--- config.mk ---
export PLATFORM = ihp-sg13g2
export DESIGN_NAME = me_bus_access
export DESIGN_NICKNAME = d
export VERILOG_FILES = /design/src/rtl/me_bus_access_pkg.sv /design/src/rtl/me_bus_access_load_ext.sv /design/src/rtl/me_bus_access.sv
export SDC_FILE = /design/constraint.sdc
export NUM_CORES = 1
export LEC_CHECK = 0
export ABC_AREA = 0
export BUFFER_PORTS_ARGS = -buffer_cell sg13g2_buf_2
export CAP_MARGIN = 25
export CORE_UTILIZATION = 51
export CTS_BUF_LIST = sg13g2_buf_16
export DETAILED_ROUTE_END_ITERATION = 6
export PLACE_DENSITY = 0.9
export SYNTH_ARGS = -nofsm -noshare
export SYNTH_HDL_FRONTEND = slang
export SYNTH_SLANG_ARGS = --single-unit
--- constraint.sdc ---
create_clock -name clk -period 1.3 [get_ports clk]
set_input_delay 0.065 -clock clk [delete_from_list [all_inputs] [get_ports clk]]
set_output_delay 0.065 -clock clk [all_outputs]
set_load 0.02 [all_outputs]
--- src/rtl/me_bus_access_pkg.sv ---
// me_bus_access_pkg: shared definitions for the MEM-stage bus access block.
// Holds the excCode values, access-width encodings, FSM state enum,
// the system bridge address map and a helper for device-window decode.
package me_bus_access_pkg;

  // excCode values forwarded to CP0
  localparam logic [4:0] EXC_NONE = 5'd0;
  localparam logic [4:0] EXC_ADEL = 5'd4;
  localparam logic [4:0] EXC_ADES = 5'd5;
  localparam logic [4:0] EXC_DBE  = 5'd7;

  // Access width encodings carried by acc_wid
  localparam logic [2:0] WID_WORD = 3'd0;
  localparam logic [2:0] WID_HALF = 3'd1;
  localparam logic [2:0] WID_BYTE = 3'd2;

  typedef enum logic [1:0] {
    ST_IDLE = 2'd0,
    ST_BUSY = 2'd1,
    ST_DONE = 2'd2
  } state_e;

  // Address map: data memory is [0, DM_LIMIT]; each timer owns a
  // 12-byte window whose offset 8 is the read-only count register.
  localparam logic [31:0] DM_LIMIT      = 32'h0000_2FFF;
  localparam logic [31:0] DEV0_BASE     = 32'h0000_7F00;
  localparam logic [31:0] DEV1_BASE     = 32'h0000_7F10;
  localparam logic [31:0] DEV_SPAN      = 32'd12;
  localparam logic [31:0] DEV_COUNT_OFF = 32'd8;

  // BUSY cycles allowed before a bus error (timeout build only)
  localparam int unsigned TIMEOUT = 15;

  function automatic logic in_window(input logic [31:0] addr,
                                     input logic [31:0] base);
    return (addr >= base) && (addr < base + DEV_SPAN);
  endfunction

endpackage

--- src/rtl/me_bus_access_load_ext.sv ---
// load_ext: combinational load-data extraction and extension.
// Ports:
//   word_i  - full 32-bit word read from the bus
//   off_i   - byte offset of the access within the word
//   wid_i   - access width (WID_WORD / WID_HALF / WID_BYTE)
//   sign_i  - 1 = sign-extend, 0 = zero-extend
//   data_o  - right-aligned, extended result (0 for illegal widths)
module load_ext
  import me_bus_access_pkg::*;
(
  input  logic [31:0] word_i,
  input  logic [1:0]  off_i,
  input  logic [2:0]  wid_i,
  input  logic        sign_i,
  output logic [31:0] data_o
);

  logic [15:0] half_v;
  logic [7:0]  byte_v;

  always_comb begin
    half_v = off_i[1] ? word_i[31:16] : word_i[15:0];
    case (off_i)
      2'd0:    byte_v = word_i[7:0];
      2'd1:    byte_v = word_i[15:8];
      2'd2:    byte_v = word_i[23:16];
      default: byte_v = word_i[31:24];
    endcase
    case (wid_i)
      WID_WORD: data_o = word_i;
      WID_HALF: data_o = {{16{sign_i & half_v[15]}}, half_v};
      WID_BYTE: data_o = {{24{sign_i & byte_v[7]}}, byte_v};
      default:  data_o = '0;
    endcase
  end

endmodule

--- src/rtl/me_bus_access.sv ---
// me_bus_access: MEM-stage data access over the system bridge bus.
// Checks legality/alignment of the EX/MEM access, runs one req/ack bus
// transaction while stalling the pipeline, and returns extracted load data
// or an excCode for CP0.
// Optional feature: define ME_BUS_TIMEOUT_EN to raise DBE (excCode 7) when
// no bus_ack arrives within TIMEOUT BUSY cycles.
// Ports:
//   clk, reset (async, active-low), flush (abort current access)
//   acc_ld/acc_st/acc_addr/acc_wdata/acc_wid/acc_sign/exc_in - MEM access
//   stall, rdata, done, exc_out                              - to pipeline
//   bus_req/bus_we/bus_addr/bus_be/bus_wdata, bus_ack/bus_rdata - bus
module me_bus_access
  import me_bus_access_pkg::*;
(
  input  logic        clk,
  input  logic        reset,
  input  logic        flush,
  input  logic        acc_ld,
  input  logic        acc_st,
  input  logic [31:0] acc_addr,
  input  logic [31:0] acc_wdata,
  input  logic [2:0]  acc_wid,
  input  logic        acc_sign,
  input  logic [4:0]  exc_in,
  output logic        stall,
  output logic [31:0] rdata,
  output logic        done,
  output logic [4:0]  exc_out,
  output logic        bus_req,
  output logic        bus_we,
  output logic [31:0] bus_addr,
  output logic [3:0]  bus_be,
  output logic [31:0] bus_wdata,
  input  logic        bus_ack,
  input  logic [31:0] bus_rdata
);

  state_e      state_q, state_d;
  logic        bus_req_q, bus_req_d;
  logic        bus_we_q, bus_we_d;
  logic [31:0] bus_addr_q, bus_addr_d;
  logic [3:0]  bus_be_q, bus_be_d;
  logic [31:0] bus_wdata_q, bus_wdata_d;
  logic [31:0] rdata_q, rdata_d;
  logic        done_q, done_d;
  logic [4:0]  exc_q, exc_d;
  logic [1:0]  off_q, off_d;
`ifdef ME_BUS_TIMEOUT_EN
  localparam logic [3:0] TIMEOUT_LAST = 4'(TIMEOUT - 1);
  logic [3:0]  cnt_q, cnt_d;
`endif

  logic        acc, wid_ok, aligned, in_dm, in_dev0, in_dev1, in_dev;
  logic        ro_hit, legal, start, reject;
  logic [4:0]  adr_exc;
  logic [3:0]  be_new;
  logic [31:0] wdata_new, ld_data;

  // Extraction uses the offset captured at request time, so the result does
  // not depend on acc_addr staying stable through the ack edge.
  load_ext u_load_ext (
    .word_i (bus_rdata),
    .off_i  (off_q),
    .wid_i  (acc_wid),
    .sign_i (acc_sign),
    .data_o (ld_data)
  );

  // Access qualification, legality check and byte-lane steering
  always_comb begin
    acc     = (acc_ld | acc_st) && (exc_in == EXC_NONE);
    wid_ok  = acc_wid inside {WID_WORD, WID_HALF, WID_BYTE};
    aligned = !((acc_wid == WID_WORD && acc_addr[1:0] != 2'd0) ||
                (acc_wid == WID_HALF && acc_addr[0]));
    in_dm   = acc_addr <= DM_LIMIT;
    in_dev0 = in_window(acc_addr, DEV0_BASE);
    in_dev1 = in_window(acc_addr, DEV1_BASE);
    in_dev  = in_dev0 | in_dev1;
    // Timer count registers are read-only
    ro_hit  = acc_st && ((acc_addr == DEV0_BASE + DEV_COUNT_OFF) ||
                         (acc_addr == DEV1_BASE + DEV_COUNT_OFF));
    legal   = wid_ok && aligned && (in_dm || in_dev) &&
              !(in_dev && acc_wid != WID_WORD) && !ro_hit;
    adr_exc = acc_st ? EXC_ADES : EXC_ADEL;

    // done_q in IDLE marks a timeout completion cycle: the same instruction
    // is still presented, so no new access may start from it.
    start  = (state_q == ST_IDLE) && !done_q && acc && legal && !flush;
    reject = (state_q == ST_IDLE) && !done_q && acc && !legal;

    case (acc_wid)
      WID_BYTE: begin
        be_new    = 4'b0001 << acc_addr[1:0];
        wdata_new = {4{acc_wdata[7:0]}};
      end
      WID_HALF: begin
        be_new    = 4'b0011 << acc_addr[1:0];
        wdata_new = {2{acc_wdata[15:0]}};
      end
      default: begin
        be_new    = 4'b1111;
        wdata_new = acc_wdata;
      end
    endcase
  end

  // State register
  always_ff @(posedge clk or negedge reset) begin
    if (!reset) begin
      state_q     <= ST_IDLE;
      bus_req_q   <= 1'b0;
      bus_we_q    <= 1'b0;
      bus_addr_q  <= '0;
      bus_be_q    <= '0;
      bus_wdata_q <= '0;
      rdata_q     <= '0;
      done_q      <= 1'b0;
      exc_q       <= EXC_NONE;
      off_q       <= '0;
`ifdef ME_BUS_TIMEOUT_EN
      cnt_q       <= '0;
`endif
    end else begin
      state_q     <= state_d;
      bus_req_q   <= bus_req_d;
      bus_we_q    <= bus_we_d;
      bus_addr_q  <= bus_addr_d;
      bus_be_q    <= bus_be_d;
      bus_wdata_q <= bus_wdata_d;
      rdata_q     <= rdata_d;
      done_q      <= done_d;
      exc_q       <= exc_d;
      off_q       <= off_d;
`ifdef ME_BUS_TIMEOUT_EN
      cnt_q       <= cnt_d;
`endif
    end
  end

  // Next-state and datapath register inputs
  always_comb begin
    state_d     = state_q;
    bus_req_d   = bus_req_q;
    bus_we_d    = bus_we_q;
    bus_addr_d  = bus_addr_q;
    bus_be_d    = bus_be_q;
    bus_wdata_d = bus_wdata_q;
    rdata_d     = rdata_q;
    off_d       = off_q;
    done_d      = 1'b0;
    exc_d       = EXC_NONE;
`ifdef ME_BUS_TIMEOUT_EN
    cnt_d       = cnt_q;
`endif
    case (state_q)
      ST_IDLE: begin
        if (start) begin
          state_d     = ST_BUSY;
          bus_req_d   = 1'b1;
          bus_we_d    = acc_st;
          bus_addr_d  = {acc_addr[31:2], 2'b00};
          bus_be_d    = be_new;
          bus_wdata_d = wdata_new;
          off_d       = acc_addr[1:0];
`ifdef ME_BUS_TIMEOUT_EN
          cnt_d       = '0;
`endif
        end
      end
      ST_BUSY: begin
        if (bus_ack) begin
          state_d   = ST_DONE;
          bus_req_d = 1'b0;
          rdata_d   = ld_data;
          done_d    = 1'b1;
        end
`ifdef ME_BUS_TIMEOUT_EN
        else if (cnt_q == TIMEOUT_LAST) begin
          state_d   = ST_IDLE;
          bus_req_d = 1'b0;
          rdata_d   = '0;
          done_d    = 1'b1;
          exc_d     = EXC_DBE;
        end else begin
          cnt_d = cnt_q + 4'd1;
        end
`endif
      end
      default: state_d = ST_IDLE;
    endcase
    // Flush wins over everything; a late ack then meets IDLE and is ignored.
    if (flush) begin
      state_d   = ST_IDLE;
      bus_req_d = 1'b0;
      done_d    = 1'b0;
      exc_d     = EXC_NONE;
    end
  end

  // Outputs
  always_comb begin
    stall     = start || (!flush && state_q == ST_BUSY);
    done      = !flush && (done_q || reject);
    rdata     = rdata_q;
    bus_req   = bus_req_q;
    bus_we    = bus_we_q;
    bus_addr  = bus_addr_q;
    bus_be    = bus_be_q;
    bus_wdata = bus_wdata_q;
    if (done_q)
      exc_out = exc_q;
    else if (reject)
      exc_out = adr_exc;
    else if (state_q == ST_IDLE)
      exc_out = exc_in;
    else
      exc_out = EXC_NONE;
  end

endmodule

==> metrics <==
post-DP HPWL=19800 um; CTS Sinks=105; Worst path slowest cell=dfrbpq_1; Commonest cells post-synth=105 x dfrbpq_1, 85 x mux2_1, 44 x nand2_1, 40 x a22oi_1, 28 x inv_1; global-route wire length before repair=35200 um; crit path capture type=flop; fin util=69.8%; Yosys top cell by area=dfrbpq_1; Max H-tree Level=4; number of CTS-inserted buffers=17; Max clock buf depth=2; register bit count reported by yosys=105; CP Cell Sequence=nor3_2 > nand4_1 > buf_2 > or3_1 > buf_1 > buf_4 > buf_4 > mux2_1; crit-path leading delay family=buffers and inverters; GPL Wtd Cong=0.573; Initial Util=52.9%; synth warn=1; vias post-DR=4654; P_int=6.37 mW; critical path's most frequent cell=buf_4; most common cell in the synthesized netlist=dfrbpq_1; Worst-Margin Slew=0.366 ns; Combinational Power Share=5.6%; total grt overflow=0; pin count of the biggest net entering global routing=17; CP Max Fanout=8; Cell variety after synth=30; clock slew at reported path FFs=0.03 ns; Syn-to-layout area delta=32.0%; max-slew violations=0; initial DRC count=291; initial antenna violation count=0; max-fanout violation count=1; clock network power share=37.9%; P_sw=1.19 mW; Max Fclk=0.797 GHz; Worst Path Required=1.39 ns; Routed Antenna Nets=0; Clk Latency, worst-skew pair=0.21 ns; MaxCap Viol Count=0; Flop pwr share=56.5%; ratio of cells with drive above 1 in the final layout=34.9%; Switching Fraction=15.7%; DRC violations left=0; Synth area leaders=dfrbpq_1 54%, mux2_1 16%, a22oi_1 4.5%; sequential area share after synthesis=53.9%; fin nets=874; P per Cell Area=600 nW/um^2; total leakage power=441 nW; clock root buffer=buf_16; Tcrit/Tclk final=96.5%; Mapped Area=9540 sq um; vias in the first global route=4778; Site Rows=35; Setup Viol. Count Final=0; n_diodes=0; Critical path buffers and inverters=4; Fin. Hold Viols=0; I/O pin cnt=220; status=complete, but fails checks; mean post-synth cell area=19.8 sq um; Clock Skew=0.00354 ns; die width=172 um; core area=18000 sq um; post-synth top area share=53.9%; startpoint types=flop; detailed-router iteration count before antenna repair=4; wire per inst=31.8 um; ys flop type=dfrbpq_1; PortBufs=217; failing checks=fanout limit; WL final=24400 um; cell count after synthesis=481; Placed Area=11600 sq um; Data arrival, critical path=1.35 ns; Slew HR=85.4%; Critical Setup Path Class=flop to flop; setup TNS=0 ns; Design Area, Final=12600 sq um; # Taps=0; total global-route track usage=10.7%; Hold Crit Class=primary input to flop; Vias/cell=6.06; CTS tree=done; die area=29500 sq um; Peak VDD IR=14700 uV; Die H=172 um; crit path time final=1.25 ns; slowest stage delay, CP=0.18 ns
-- area by class of cell --
type / instances / area (sq um)
Clock buffer: 17 / 771
Clock inverter: 7 / 38.1
Fill cell: 823 / 5440
Inverter: 28 / 152
Multi-Input combinational cell: 310 / 3690
Sequential cell: 105 / 5140
Tie cell: 2 / 14.5
Timing Repair Buffer: 299 / 2780
-- cells in the final DEF, fill, tap and decap left out, types with 4 or more instances in the layout --
| cell | n |
|---|---|
| buf_2 | 226 |
| a22oi_1 | 40 |
| nor4_1 | 4 |
| dfrbpq_1 | 105 |
| buf_4 | 11 |
| nand2_1 | 43 |
| buf_8 | 7 |
| inv_1 | 35 |
| nand2b_1 | 15 |
| nor2_1 | 15 |
| nor2b_1 | 10 |
| a21o_1 | 9 |
| mux2_1 | 85 |
| and2_1 | 20 |
| o21ai_1 | 25 |
| a221oi_1 | 7 |
| a21oi_1 | 17 |
| buf_1 | 54 |
| buf_16 | 17 |
-- metal layers --
metal   vias to the layer above  share of wire, %  wire (um)  track usage (%)
Metal5                        -                 0          0                0
Metal3                      117                43      10500             16.3
Metal2                     2202                55      13400             27.7
Metal4                        0               2.4        594                0
Metal1                     2335                 -          -                -
-- stage by stage --
stage	hold WS (ns)	cells	setup WS (ns)	total power, mW
after detailed placement	0.228	738	-0.0745	4.71
final	0.0220	768	0.0458	7.55
after global placement	0.219	738	-0.0178	4.69
after CTS	0.00975	767	0.00346	7.57
after floorplan	0.118	482	0.123	4.47
after global routing	0.0112	768	-0.0349	7.72
-- sequential cells by signal, summed over array words and instances (netlist names) --
signal / flops
bus_wdata: 32
rdata: 32
bus_addr: 30
bus_be: 4
off_q: 2
state_q: 2
bus_req: 1
bus_we: 1
done_q: 1
-- logic make-up (layout without fill, tap and decap cells) --
group                  Yosys count  after routing  share of synthesized area, %
other                            1              2                        0.0761
buffers and inverters           65            351                          7.42
and+or+nand+nor                127            127                          11.6
DFF                            105            105                          53.9
AOI/OAI and AO/OA               98             98                          10.8
muxes                           85             85                          16.2
-- path summary, 6_finish.rpt --
kind                         startpoint             to  slack [ns]  depth (start not counted)
setup / recovery             state_q[0]  bus_wdata[19]        0.05                          8
hold / removal                    flush        bus_req        0.02                          2
setup reg to reg             state_q[0]  bus_wdata[19]        0.05                          8
hold reg to reg            bus_addr[27]   bus_addr[27]        0.27                          1
max in group asynchronous         reset  bus_wdata[29]        0.70                          3
min in group asynchronous         reset   bus_addr[17]        0.06                          1
-- power by group through the flow --
stage / clock network, mW / registers [mW] / logic, mW
3_3_place_gp: 0 / 4.30 / 0.391
4_1_cts: 2.89 / 4.26 / 0.415
6_report: 2.86 / 4.27 / 0.426
3_5_place_dp: 0 / 4.30 / 0.408
2_1_floorplan: 0 / 4.30 / 0.171
5_1_grt: 3.00 / 4.26 / 0.460
-- timing repair --
item | in CTS | in global routing
setup buffers | 4 | 1
hold buffers | 1 | 0
endpoints found under the hold margin | 1 | 0
gates resized for setup | 5 | 15
endpoints found under the setup margin | 1 | 85
pin swaps | 3 | 3
Power figures use the tool's default switching activity.
